File: config.mk
export PLATFORM = ihp-sg13g2
export DESIGN_NAME = fifo_drain
export DESIGN_NICKNAME = d
export VERILOG_FILES = /design/src/rtl/fifo_pkg.sv /design/src/rtl/drain_buf.sv /design/src/rtl/fifo_drain.sv
export SDC_FILE = /design/constraint.sdc
export NUM_CORES = 1
export LEC_CHECK = 0
export ABC_AREA = 1
export BUFFER_PORTS_ARGS = -buffer_cell sg13g2_buf_2
export CAP_MARGIN = 20
export CORE_MARGIN = 24
export CORE_UTILIZATION = 48
export CTS_CLUSTER_SIZE = 7
export DETAILED_ROUTE_END_ITERATION = 7
export PLACE_DENSITY = 0.77
export SYNTH_ARGS = -nofsm -noshare
export SYNTH_HDL_FRONTEND = slang
export SYNTH_SLANG_ARGS = --single-unit
File: constraint.sdc
create_clock -name clk -period 1.55 [get_ports clk]
set_input_delay 0.155 -clock clk [delete_from_list [all_inputs] [get_ports clk]]
set_output_delay 0.155 -clock clk [all_outputs]
set_load 0.01 [all_outputs]
File: src/rtl/fifo_pkg.sv
// ---------------------------------------------------------------------------
// fifo_pkg
//   Shared definitions for the byte FIFO and its read-side controller.
//   DATA_W is the default word width used by the FIFO and by fifo_drain, and
//   fifo_word_t is the matching word type. credit_bits() gives the width used
//   for the read-credit sum in fifo_drain. That width must hold count (up to
//   BUF_D) plus one in-flight word with headroom, so the sum never wraps.
// ---------------------------------------------------------------------------
package fifo_pkg;

    localparam int DATA_W = 8;

    typedef logic [DATA_W-1:0] fifo_word_t;

    // Width of the credit arithmetic for a local buffer of 'depth' entries.
    function automatic int credit_bits(input int depth);
        return $clog2(depth) + 2;
    endfunction

endpackage

File: src/rtl/drain_buf.sv
// ---------------------------------------------------------------------------
// drain_buf
//   Small circular buffer that holds words returned by the FIFO until the
//   downstream consumer takes them. Head and tail wrap at BUF_D, so
//   non-power-of-two depths work. The caller guarantees that a push never
//   arrives while the buffer is full; the credit logic in fifo_drain enforces
//   this.
//
// Ports
//   clk        in   rising-edge clock
//   rst_n      in   asynchronous active-low reset
//   push       in   write push_data at the tail this edge
//   push_data  in   word to store
//   pop        in   remove the head word this edge (ignored when empty)
//   flush      in   empty the buffer and rewind both pointers; overrides push/pop
//   count      out  number of stored words, 0..BUF_D
//   head_data  out  word at the head of the buffer
// ---------------------------------------------------------------------------
module drain_buf #(
    parameter int DATA_W = fifo_pkg::DATA_W,
    parameter int BUF_D  = 2
) (
    input  logic                         clk,
    input  logic                         rst_n,
    input  logic                         push,
    input  logic [DATA_W-1:0]            push_data,
    input  logic                         pop,
    input  logic                         flush,
    output logic [$clog2(BUF_D+1)-1:0]   count,
    output logic [DATA_W-1:0]            head_data
);

    localparam int PW = $clog2(BUF_D);
    localparam int CW = $clog2(BUF_D + 1);
    localparam logic [PW-1:0] LAST_IDX = PW'(BUF_D - 1);

    logic [DATA_W-1:0] mem_q [BUF_D];
    logic [DATA_W-1:0] mem_d [BUF_D];
    logic [PW-1:0]     head_q, head_d;
    logic [PW-1:0]     tail_q, tail_d;
    logic [CW-1:0]     count_q, count_d;
    logic              pop_ok;

    // Advance a pointer by one slot, wrapping explicitly at BUF_D rather than
    // relying on natural binary rollover.
    function automatic logic [PW-1:0] ptr_next(input logic [PW-1:0] p);
        return (p == LAST_IDX) ? '0 : p + 1'b1;
    endfunction

    // Next-state logic. A flush wins over everything, including a word that
    // arrives in the same cycle. A pop of an empty buffer is ignored, so with
    // count==0 only the push side can take effect.
    always_comb begin
        mem_d   = mem_q;
        head_d  = head_q;
        tail_d  = tail_q;
        count_d = count_q;
        pop_ok  = pop && (count_q != '0);

        if (flush) begin
            head_d  = '0;
            tail_d  = '0;
            count_d = '0;
        end else begin
            if (push) begin
                mem_d[tail_q] = push_data;
                tail_d        = ptr_next(tail_q);
            end
            if (pop_ok) begin
                head_d = ptr_next(head_q);
            end
            case ({push, pop_ok})
                2'b10:   count_d = count_q + 1'b1;
                2'b01:   count_d = count_q - 1'b1;
                default: count_d = count_q;
            endcase
        end
    end

    // State registers. Storage is cleared on reset so that head_data reads 0
    // straight out of reset.
    always_ff @(posedge clk or negedge rst_n) begin
        if (!rst_n) begin
            mem_q   <= '{default: '0};
            head_q  <= '0;
            tail_q  <= '0;
            count_q <= '0;
        end else begin
            mem_q   <= mem_d;
            head_q  <= head_d;
            tail_q  <= tail_d;
            count_q <= count_d;
        end
    end

    assign count     = count_q;
    assign head_data = mem_q[head_q];

endmodule

File: src/rtl/fifo_drain.sv
// ---------------------------------------------------------------------------
// fifo_drain
//   Read-side controller for the byte FIFO. It issues FIFO reads, absorbs the
//   FIFO's one-cycle registered read latency, and presents the words as a
//   valid/ready stream with no bubbles. Reads are credit-limited by the local
//   buffer. Every word already in flight has a reserved slot, so nothing is
//   ever dropped, and the controller never reads an empty FIFO.
//
// Ports
//   clk           in   rising-edge clock
//   rst_n         in   asynchronous active-low reset
//   fifo_empty    in   FIFO has no readable word this cycle
//   fifo_rd_en    out  FIFO read strobe, one word per asserted cycle
//   fifo_rd_data  in   FIFO read data, valid the cycle after fifo_rd_en
//   m_valid       out  stream word available
//   m_ready       in   consumer accepts the word this cycle
//   m_data        out  stream data (head of the local buffer)
//   flush         in   synchronous discard of buffered and in-flight words
//   idle          out  buffer empty and no read in flight
//   pop_count     out  number of stream transfers since reset, wraps
// ---------------------------------------------------------------------------
module fifo_drain #(
    parameter int DATA_W = fifo_pkg::DATA_W,
    parameter int BUF_D  = 2,
    parameter int CNT_W  = 16
) (
    input  logic              clk,
    input  logic              rst_n,
    input  logic              fifo_empty,
    output logic              fifo_rd_en,
    input  logic [DATA_W-1:0] fifo_rd_data,
    output logic              m_valid,
    input  logic              m_ready,
    output logic [DATA_W-1:0] m_data,
    input  logic              flush,
    output logic              idle,
    output logic [CNT_W-1:0]  pop_count
);

    import fifo_pkg::*;

    localparam int CW = $clog2(BUF_D + 1);
    localparam int SW = credit_bits(BUF_D);

    logic [CW-1:0]    buf_count;
    logic             inflight_q, inflight_d;
    logic [CNT_W-1:0] pop_count_q, pop_count_d;
    logic             pop;
    logic             push;
    logic [SW-1:0]    credit_used;

    // Local buffer holding returned words until the consumer takes them.
    drain_buf #(
        .DATA_W (DATA_W),
        .BUF_D  (BUF_D)
    ) u_buf (
        .clk       (clk),
        .rst_n     (rst_n),
        .push      (push),
        .push_data (fifo_rd_data),
        .pop       (pop),
        .flush     (flush),
        .count     (buf_count),
        .head_data (m_data)
    );

    // Credit logic. A slot is free when the words held, plus the word on its
    // way back from the FIFO, minus the word leaving this cycle, is below
    // BUF_D. Counting this cycle's pop is what lets a depth of 2 sustain one
    // word per cycle. It also makes the read strobe depend combinationally on
    // m_ready. Because pop implies count>=1, the subtraction cannot
    // underflow.
    always_comb begin
        pop         = m_valid && m_ready;
        credit_used = SW'(buf_count) + SW'(inflight_q) - SW'(pop);
        fifo_rd_en  = !fifo_empty && !flush && (credit_used < SW'(BUF_D));
        push        = inflight_q && !flush;
        inflight_d  = fifo_rd_en;
        pop_count_d = pop_count_q + CNT_W'(pop);
    end

    // Read-in-flight marker and transfer counter. A pop that happens in a
    // flush cycle is still a real transfer, so it is still counted.
    always_ff @(posedge clk or negedge rst_n) begin
        if (!rst_n) begin
            inflight_q  <= 1'b0;
            pop_count_q <= '0;
        end else begin
            inflight_q  <= inflight_d;
            pop_count_q <= pop_count_d;
        end
    end

    assign m_valid   = (buf_count != '0);
    assign idle      = (buf_count == '0) && !inflight_q;
    assign pop_count = pop_count_q;

endmodule

Word level (Yosys, flattened, before mapping). Index checks and enable logic that the tools add are counted. Widths: inputs -> output; s select.

Flip-flop bits (word level): 37. Bits of input ports: 13. Output and inout port bits: 27. Word-level logic and storage cells: 53.

Add/subtract/negate cells: 7. Magnitude comparators: 4. Equality and inequality tests: 2. Mux-type cells: 14. Bitwise gates (word level): 3. Reduce and logical (&&, ||, !) cells: 16.

Operators by type and width (number): $mux 8 (4); $add 16x1->16 (1); $bwmux 16 (1); $demux 8 s1 (1); $logic_and 1x1->1 (7); $mux 1 (6); $reduce_bool 2->1 (3); $ge 2x2->1 const B (2); $not 1->2 (2); $pmux 2 s2 (1); $add 2x1->3 (1); $logic_not 1->1 (3); $lt 3x2->1 const B (1); $reduce_bool 3->1 (1); $sub 3x1->3 (1); $add 1x1->1 const B (2); $add 2x1->2 const B (1); $eq 2x1->1 const B (1); $eq 2x2->1 const B (1); $logic_not 2->1 (1); $lt 2x1->1 const B (1); $mux 2 (1); $reduce_and 2->1 (1); $sub 2x1->2 const B (1); $not 1->1 (1).

Longest topological paths before layout. Gate-level depths: netlist of the first run.

Depth after elaboration: 6. Mapped depth: 11. Mapped depth without buffers: 11.

Hierarchy. From an unflattened synthesis of the first run, not the netlist that was laid out.

Cells, all modules: 172. Area total of the unflattened synthesis: 3109.9 um2.

By module, submodules not included: drain_buf (times used 1, cells each 100, area each 1750.9 um2, sequential area each 979.8 um2); fifo_drain (times used 1, cells each 72, area each 1359.0 um2, sequential area each 832.8 um2).

Worst setup path before layout of the first run. Ideal clock, no wire load.

Kind: flip-flop to flip-flop. From: register u_buf.count_q[0], in the netlist u_buf.count[0]. To: register pop_count_q[15], in the netlist pop_count[15]. Setup time: 119 ps. Data arrival time: 1506 ps. Data required time: 1431 ps. Path slack: -75 ps. Stages on the path, launching flop included: 11. Path buffers: 0. Period minus slack after synthesis: 1625 ps. Cell sequence: dfrbpq_1 > nor2_2 > nor3_2 > nand4_1 > nor3_2 > nand3_1 > nor3_2 > nand3_1 > nor3_2 > nand3_1 > nand2_1.

Cells in the longest elaborated chain, start to end: 3.

RTL lines: start, declared (RTL line drain_buf.sv:41) `logic [CW-1:0] count_q, count_d;`; start signal, assigned (RTL line drain_buf.sv:92) `count_q <= count_d;`; $reduce_bool 2->1 (RTL line fifo_drain.sv:94) `assign m_valid = (buf_count != '0);`; $logic_and 1x1->1 (RTL line fifo_drain.sv:74) `pop = m_valid && m_ready;`; $add 16x1->16 (RTL line fifo_drain.sv:79) `pop_count_d = pop_count_q + CNT_W'(pop);`; net pop_count_d[15] (RTL line fifo_drain.sv:47) `logic [CNT_W-1:0] pop_count_q, pop_count_d;`; end signal, assigned (RTL line fifo_drain.sv:90) `pop_count_q <= pop_count_d;`; end, declared (RTL line fifo_drain.sv:47).

The timed path passes the listed nets, and every way through them passes these cells. A chain may end at the register's enable or synchronous reset.

Final worst setup path of the first run. Ends and elaborated chain as after synthesis.

==> qor.yml, run 1 <==
max_freq_mhz: 707
vdd_drop_max_mv: 6.01
overflow: 0
dp_hpwl_mm: 4.23
drc_errors: 0
drt_pass1_iterations: 3
fin_crit_sh: 0.913
cp_slowest_cell: "dfrbpq_2"
start_kind: "flip-flop"
maxCapViolCount: 0
required_ps: 1640
fp.dieW_um: 127
finClkSkew_ps: 7.95
p_leak_nw: 163
synth_cell_types: 18
grt_max_degree: 9
synthCells: 163
cts_made_buffers: 9
grt_pass1_vias: 1305
h-tree-depth: 3
tightest_slew_ps: 232
syn_to_final_growth_pct: 20.8
layout_min_cycle_time_ps: 1420
final_max_slew_viol_count: 0
hold_viol_final: 0
antenna_found_initial: 0
critPathMaxFanout: 4
timing.hold.ws_ps: 66.3
rsz0062_at_grt: "yes"
clkLatencyLatePin_ps: 220
register_area_um2: 1820
path_clk_slew_ps: 50
die_y_um: 127
seq_area_frac_synth: 0.610
p_total_mw: 2.68
port_buffers: 39
ant_nets: 0
endpoint_kind: "flip-flop"
fp.coreArea_um2: 5910
drv_fanout: 0
setup_viol: 0
syn-cell-area_um2: 2970
final_cell_mix: "buf_2 (39), dfrbpq_1 (34), nand2_1 (25)"
vias: 1217
via_per_inst: 5.34
pin_count: 40
clockBufferDepth: 2
crit_path_frequent_cell: "nor3_2"
syn_avg_cell_area_um2: 18.2
slew-limit-headroom: 0.907
status: "complete, no violations"
min_path_type: "in -> reg"
yosys_warnings: 1
place_congestion: 0.519
cts_tree: "done"
tap_cells: 0
crit_path_max_incr_delay_ps: 210
critPathKind: "reg -> reg"
rows: 20
avgRoutedWirePerCell_um: 22.5
track_usage: 0.0464
cts_sinks: 37
cp_cell_sequence: "nor2_2, nor3_2, nand4_1, nor3_2, nand3_1, nor3_2, nand3_1, buf_4, nor3_2, nand3_1, nand2_1"
multiInputGateArea_um2: 1010
root_buffer: "buf_4"
nets: 240
layout_commonest_cell: "buf_2"
power_density_nw_per_um2: 748
synth-seq-cells: 37
syn-num-nets: 176
fill_cells: 318
n_antenna_cell: 0
die-area_um2: 16000
tns_ps: 0
drt-total-wl_mm: 5.13
drt_iter0_drc: 38
crit_arrival_ps: 1510
drive_above_1_share: 0.259
start_util: 0.502
grt_pass1_wl_mm: 8.15
[layer usage]
metal	global-route usage	vias up	wire, um
Metal3	0.0701	10	2070
Metal1	-	690	-
Metal4	0	0	30
Metal5	0	-	0
Metal2	0.122	517	3040
[sequential cells by signal, indices dropped and copies added (netlist names)]
name          count
inflight_q        1
pop_count        16
u_buf.count       2
u_buf.head_q      1
u_buf.mem_q      16
u_buf.tail_q      1
[repair_timing]
| action | 4_1_cts | 5_1_grt |
|---|---|---|
| setup buffers | 0 | 2 |
| endpoints found under the setup margin | 0 | 3 |
| gates resized for setup | 0 | 0 |
| hold buffers | 0 | 0 |
[worst max-delay path: cells and delay by family (launching register included)]
kind / cells / cell delay, ps
buf+inv: 1 / 100
simple gates: 10 / 990
flops: 1 / 210
[synthesized netlist by cell type (all sizes together)]
cell,n,area (um^2)
a21oi,6,54.4
buf,4,29.0
dfrbpq,37,1810
inv,22,122
mux2,8,145
nand2,25,181
nand2b,1,9.07
nand3,7,63.5
nand4,1,10.9
nor2,9,68.9
nor2b,5,45.4
nor3,4,65.3
nor4,1,10.9
o21ai,23,209
xnor2,5,72.6
xor2,5,72.6
[report_power, final]
| group | switching, mW | total (mW) | internal [mW] |
|---|---|---|---|
| Sequential | 0.113 | 1.75 | 1.63 |
| Combinational | 0.256 | 0.512 | 0.256 |
| Clock | 0.206 | 0.424 | 0.218 |
| Total | 0.575 | 2.68 | 2.11 |
[cells by family (layout without fill, tap and decap cells)]
group	Yosys count	after routing	synth area share
flops	37	37	0.610
compound gates	29	29	0.0885
mux	8	8	0.0488
buf+inv	26	91	0.0507
xor+xnor	10	10	0.0488
simple gates	53	53	0.153
[metrics by stage]
step / utilization / cells / instance area [um^2] / setup WS [ps]
after detailed placement: 0.578 / 214 / 3420 / 77.2
after global placement: 0.578 / 214 / 3420 / 141
after floorplan: - / 163 / 2980 / -52.4
after CTS: 0.603 / 226 / 3570 / 94.2
final: 0.607 / 228 / 3590 / 135
after global routing: 0.607 / 228 / 3590 / -44.0
[path summary, 6_finish.rpt]
check / cells after the start / slack [ps] / to / start
max in group asynchronous: 3 / 960 / pop_count[2]$_DFF_PN0_ / rst_n
worst max-delay path: 11 / 130 / pop_count[15]$_DFF_PN0_ / u_buf.count[0]$_DFFE_PN0P_
worst max register to register: 11 / 130 / pop_count[15]$_DFF_PN0_ / u_buf.count[0]$_DFFE_PN0P_
min in group asynchronous: 1 / 150 / u_buf.mem_q[11]$_DFFE_PN0P_ / rst_n
worst min register to register: 2 / 290 / u_buf.mem_q[13]$_DFFE_PN0P_ / u_buf.mem_q[13]$_DFFE_PN0P_
worst min-delay path: 2 / 70 / inflight_q$_DFF_PN0_ / fifo_empty
[layout make-up]
cell class | instances | share of cell area
timing repair buffer | 57 | 0.137
multi-input combinational | 100 | 0.281
sequential | 37 | 0.507
clock buffer | 9 | 0.0364
inverter | 22 | 0.0344
clock inverter | 3 | 0.00455
No activity file was read; power rests on OpenSTA's default activity.
==> run 2, diff against run 1 <==
- MAX_ROUTING_LAYER: unset -> Metal4
==> run 2 against run 1 <==
Effect of this change:
- non-clock buffer count is the same
- total power is essentially flat
- routed wire length shrank 0.16%
- clock power is essentially flat
- clock skew grew 0.74 ps
- sequential power is essentially flat
- die area is the same
- global-route usage grew 1.8 points
- core utilization is the same
- first-iteration DRC count grew 11%
- sequential cell count is the same
- combinational power is essentially flat
- critical endpoint unchanged
- largest cell class unchanged
- largest power group unchanged
==> qor.yml, run 2 (synthesis gave the netlist of run 1 again) <==
start_util: 0.502  # unchanged
drv_fanout: 0  # unchanged
dp_hpwl_mm: 4.23  # unchanged
wl_metal4_um: 29  # was 30 um
required_ps: 1640  # about the same
setup_viol: 0  # unchanged
metal2_usage: 0.121  # was 0.122
hold_path_startpoint: "fifo_empty"  # unchanged
layout_commonest_cell: "buf_2"  # unchanged
ant_nets: 0  # unchanged
maxCapViolCount: 0  # unchanged
grt_pass1_wl_mm: 8.15  # unchanged
grt_max_degree: 9  # unchanged
final_max_slew_viol_count: 0  # unchanged
slew-limit-headroom: 0.908  # was 0.907
max_freq_mhz: 703  # was 707 MHz
routedLengthmetal2_mm: 3.04  # about the same
fin_area_um2: 3590  # unchanged
final_cell_mix: "buf_2 (39), dfrbpq_1 (34), nand2_1 (25)"  # unchanged
min_to: "inflight_q$_DFF_PN0_"  # unchanged
final_cells: 228  # unchanged
cts_tree: "done"  # unchanged
cts_sinks: 37  # unchanged
via_per_inst: 5.34  # unchanged
nets: 240  # unchanged
tap_cells: 0  # unchanged
wl_metal3_mm: 2.05  # was 2.07 mm
h-tree-depth: 3  # unchanged
status: "complete, no violations"  # unchanged
tightest_slew_ps: 232  # about the same
avgRoutedWirePerCell_um: 22.5  # about the same
critPathKind: "reg -> reg"  # unchanged
pin_count: 40  # unchanged
drt_pass1_iterations: 3  # unchanged
cts_made_buffers: 9  # unchanged
overflow: 0  # unchanged
clockBufferDepth: 2  # unchanged
die_y_um: 127  # unchanged
reg2reg_depth: 11  # unchanged
rr_startpoint: "u_buf.count[0]$_DFFE_PN0P_"  # unchanged
fp.dieW_um: 127  # unchanged
finClkSkew_ps: 8.70  # was 7.95 ps
root_buffer: "buf_4"  # unchanged
crit_arrival_ps: 1520  # was 1510 ps
busiest_layer: "Metal2"  # unchanged
hold_viol_final: 0  # unchanged
fin_crit_sh: 0.918  # was 0.913
grt_pass1_vias: 1319  # was 1305
n_antenna_cell: 0  # unchanged
worst_slack_ps: 128  # was 135 ps
dp_slack_ps: 77.2  # unchanged
placed_area_um2: 3420  # unchanged
rsz0062_at_grt: "yes"  # unchanged
gr-usage-metal3: 0.0703  # was 0.0701
regToRegSetupSlack_ps: 130  # about the same
min_path_type: "in -> reg"  # unchanged
hold_depth: 2  # unchanged
syn_to_final_growth_pct: 20.8  # unchanged
drc_errors: 0  # unchanged
place_inst: 214  # unchanged
endpoint_kind: "flip-flop"  # unchanged
die-area_um2: 16000  # unchanged
port_buffers: 39  # unchanged
place_congestion: 0.645  # was 0.519
fp.coreArea_um2: 5910  # unchanged
power_density_nw_per_um2: 748  # about the same
drt_iter0_drc: 42  # was 38
r2r_end: "pop_count[15]$_DFF_PN0_"  # unchanged
track_usage: 0.0643  # was 0.0464
drive_above_1_share: 0.259  # unchanged
start_kind: "flip-flop"  # unchanged
drt-total-wl_mm: 5.13  # about the same
p_leak_nw: 163  # unchanged
layout_min_cycle_time_ps: 1420  # about the same
path_clk_slew_ps: 50  # about the same
vdd_drop_max_mv: 6.05  # was 6.01 mV
critPathMaxFanout: 4  # unchanged
fill_cells: 318  # unchanged
clkLatencyLatePin_ps: 220  # about the same
rows: 20  # unchanged
antenna_found_initial: 0  # unchanged
p_total_mw: 2.68  # about the same
vias: 1217  # unchanged
use_metal4: 0  # unchanged
## run 2: cell counts in the layout (fill, tap and decap cells not counted)
Identical to the previous run, type by type.
## run 2: how the worst max path moves through the flow
stage | from | endpoint | slack [ps] | depth (start not counted)
2_1_floorplan | u_buf.count[0]$_DFFE_PN0P_ | pop_count[15]$_DFF_PN0_ | -50 | 10
3_3_place_gp | m_ready | pop_count[15]$_DFF_PN0_ | 140 | 11
3_5_place_dp | m_ready | pop_count[15]$_DFF_PN0_ | 80 | 11
4_1_cts | u_buf.count[0]$_DFFE_PN0P_ | pop_count[15]$_DFF_PN0_ | 90 | 10
5_1_grt | u_buf.count[0]$_DFFE_PN0P_ | pop_count[15]$_DFF_PN0_ | -40 | 11
6_report | u_buf.count[0]$_DFFE_PN0P_ | pop_count[15]$_DFF_PN0_ | 130 | 11
## run 2: cell type report
type / count / area [um^2] / share of cell area
clock buffer: 9 / 131 / 0.0364
sequential: 37 / 1820 / 0.507
clock inverter: 3 / 16.3 / 0.00455
timing repair buffer: 57 / 492 / 0.137
multi-input combinational: 100 / 1010 / 0.281
inverter: 22 / 123 / 0.0344
## run 2: critical path, stage by stage, from the launching register on
cell and delay [ps]:
dfrbpq_2 210, nor2_2 60, nor3_2 90, nand4_1 150, nor3_2 110, nand3_1 120
nor3_2 100, nand3_1 100, buf_4 100, nor3_2 130, nand3_1 100, nand2_1 50
## run 2: repair_timing
| item | CTS | global route |
|---|---|---|
| resized for setup | 0 | 0 |
| setup buffers | 0 | 2 |
| endpoints found under the setup margin | 0 | 3 |
| hold buffers | 0 | 0 |
## run 2: power by group
group	switching (mW)	internal (mW)
Combinational	0.255	0.256
Clock	0.206	0.218
Sequential	0.114	1.63
Total	0.574	2.11
## run 2: routing by layer
layer,vias up,share of wire
Metal1,688,-
Metal2,521,0.59
Metal3,8,0.40
Metal4,0,0.0057
Metal5,-,0
## run 2: stage by stage
step / hold slack [ps] / utilization / setup TNS (ps)
after detailed placement: 279 / 0.578 / 0
final: 69.0 / 0.607 / 0
after global placement: 277 / 0.578 / 0
after global routing: 54.2 / 0.607 / -49.3
after CTS: 63.4 / 0.603 / 0
after floorplan: 248 / - / -99.5
==> run 3, diff against run 2 <==
- CORE_UTILIZATION: 48 -> 50
- CTS_BUF_LIST: unset -> sg13g2_buf_8
- PLACE_DENSITY: 0.77 -> 0.79
==> run 3 against run 2 <==
Effect of this change:
- worst setup slack worse by 21 ps
- critical path type unchanged
- count of clock-buffer cells in the layout unchanged
- register-to-register slack lost 20 ps
- cell count is 2.2% higher
- routed wire length increased by 7.4%
- global-route usage up 0.37 points
- sequential share of layout area decreased by 1.7 points
- largest cell class unchanged
- first-iteration DRC count rose by 74%
- clock power rose by 65%
- non-clock buffer count rose by 2
- die area is 2.5% lower
- largest power group unchanged
- total power rose by 11%
==> qor.yml, run 3 (synthesis gave the netlist of run 1 again) <==
hold_viol_final: 0  # unchanged
port_buffers: 39  # unchanged
required_ps: 1600  # was 1640 ps
cp_slowest_cell: "dfrbpq_2"  # unchanged
grt_pass1_vias: 1335  # was 1319
place_congestion: 0.613  # was 0.645
drt_iter0_drc: 73  # was 42
tns_ps: 0  # unchanged
timing.critical_path.buf_inv: 1  # unchanged
timing.hold.ws_ps: 140  # was 69.0 ps
cp_cell_sequence: "nor2_2, nor3_2, nand4_1, nor3_2, nand3_1, nor3_2, nand3_1, buf_4, nor3_2, nand3_1, nand2_1"  # unchanged
h-tree-depth: 3  # unchanged
tap_cells: 0  # unchanged
avgRoutedWirePerCell_um: 23.6  # was 22.5 um
fin_crit_sh: 0.931  # was 0.918
grt_pass1_wl_mm: 8.50  # was 8.15 mm
clkLatencyLatePin_ps: 170  # was 220 ps
final_max_slew_viol_count: 0  # unchanged
critPathMaxFanout: 4  # unchanged
fin_util: 0.673  # was 0.607
die-area_um2: 15600  # was 16000 um^2
cts_sinks: 37  # unchanged
drv_fanout: 0  # unchanged
place_inst: 213  # was 214
dp_slack_ps: 88.7  # was 77.2 ps
placed_area_um2: 3420  # unchanged
crit_arrival_ps: 1490  # was 1520 ps
tightest_slew_ps: 244  # was 232 ps
start_util: 0.539  # was 0.502
power_density_nw_per_um2: 801  # was 748 nW/um^2
endpoint_kind: "flip-flop"  # unchanged
routedLengthmetal2_mm: 3.09  # was 3.04 mm
drc_errors: 0  # unchanged
layout_commonest_cell: "buf_2"  # unchanged
status: "complete, no violations"  # unchanged
worst_slack_ps: 107  # was 128 ps
crit_path_max_incr_delay_ps: 200  # was 210 ps
antenna_found_initial: 0  # unchanged
final_cell_mix: "buf_2 (39), dfrbpq_1 (34), inv_1 (26)"  # was buf_2 (39), dfrbpq_1 (34), nand2_1 (25)
p_total_mw: 2.98  # was 2.68 mW
fin_area_um2: 3710  # was 3590 um^2
overflow: 0  # unchanged
track_usage: 0.0680  # was 0.0643
cts_tree: "done"  # unchanged
vdd_drop_max_mv: 6.31  # was 6.05 mV
drive_above_1_share: 0.262  # was 0.259
drt_pass1_iterations: 4  # was 3
cts_made_buffers: 9  # unchanged
via_per_inst: 5.88  # was 5.34
start_kind: "flip-flop"  # unchanged
clockBufferDepth: 2  # unchanged
setup_viol: 0  # unchanged
p_leak_nw: 140  # was 163 nW
maxCapViolCount: 0  # unchanged
pin_count: 40  # unchanged
crit_path_frequent_cell: "nor3_2"  # unchanged
drt-total-wl_mm: 5.50  # was 5.13 mm
final_cells: 233  # was 228
path_clk_slew_ps: 30  # was 50 ps
layout_min_cycle_time_ps: 1440  # was 1420 ps
fp.coreArea_um2: 5520  # was 5910 um^2
vias: 1370  # was 1217
fp.dieW_um: 125  # was 127 um
dp_hpwl_mm: 4.20  # was 4.23 mm
grt_max_degree: 9  # unchanged
rsz0062_at_grt: "yes"  # unchanged
root_buffer: "buf_8"  # was buf_4
critPathKind: "reg -> reg"  # unchanged
rows: 19  # was 20
ant_nets: 0  # unchanged
syn_to_final_growth_pct: 24.9  # was 20.8%
wl_metal3_mm: 2.29  # was 2.05 mm
max_freq_mhz: 693  # was 703 MHz
slew-limit-headroom: 0.903  # was 0.908
finClkSkew_ps: 3.20  # was 8.70 ps
min_path_type: "in -> reg"  # unchanged
nets: 242  # was 240
die_y_um: 125  # was 127 um
worst_path_dominant_cell_family: "simple AND/OR/NAND/NOR gates"  # unchanged
wl_metal4_um: 130  # was 29 um
n_antenna_cell: 0  # unchanged
[run 3: power breakdown]
group	switching (mW)	internal, mW
clock	0.264	0.437
combinational	0.262	0.266
sequential	0.109	1.64
total	0.634	2.34
[run 3: final timing paths]
check	startpoint	to	slack, ps	cells past startpoint
worst max register to register	u_buf.count[0]$_DFFE_PN0P_	pop_count[15]$_DFF_PN0_	110	11
worst min register to register	u_buf.mem_q[15]$_DFFE_PN0P_	u_buf.mem_q[15]$_DFFE_PN0P_	290	2
worst max-delay path	u_buf.count[0]$_DFFE_PN0P_	pop_count[15]$_DFF_PN0_	110	11
worst min-delay path	fifo_empty	inflight_q$_DFF_PN0_	140	2
min in group asynchronous	rst_n	pop_count[0]$_DFF_PN0_	230	1
max in group asynchronous	rst_n	u_buf.mem_q[14]$_DFFE_PN0P_	880	3
[run 3: what timing repair did]
action                                 4_1_cts  5_1_grt
setup buffers                                0        5
hold buffers                                 0        0
setup endpoints to repair                    0        2
endpoints found under the hold margin        0        0
gates resized for setup                      0        1
[run 3: layout make-up]
type / instances / area, um^2
clock buffers: 9 / 212
clock inverters: 6 / 32.7
fillers: 253 / 1800
inverters: 22 / 123
multi-input cells: 100 / 1010
flip-flops and latches: 37 / 1820
repair buffers: 59 / 513
[run 3: routing by layer]
layer | track usage | vias up | part of all wire
Metal5 | - | - | 0
Metal3 | 0.0761 | 36 | 0.42
Metal2 | 0.124 | 638 | 0.56
Metal1 | - | 696 | -
Metal4 | 0.000887 | 0 | 0.024
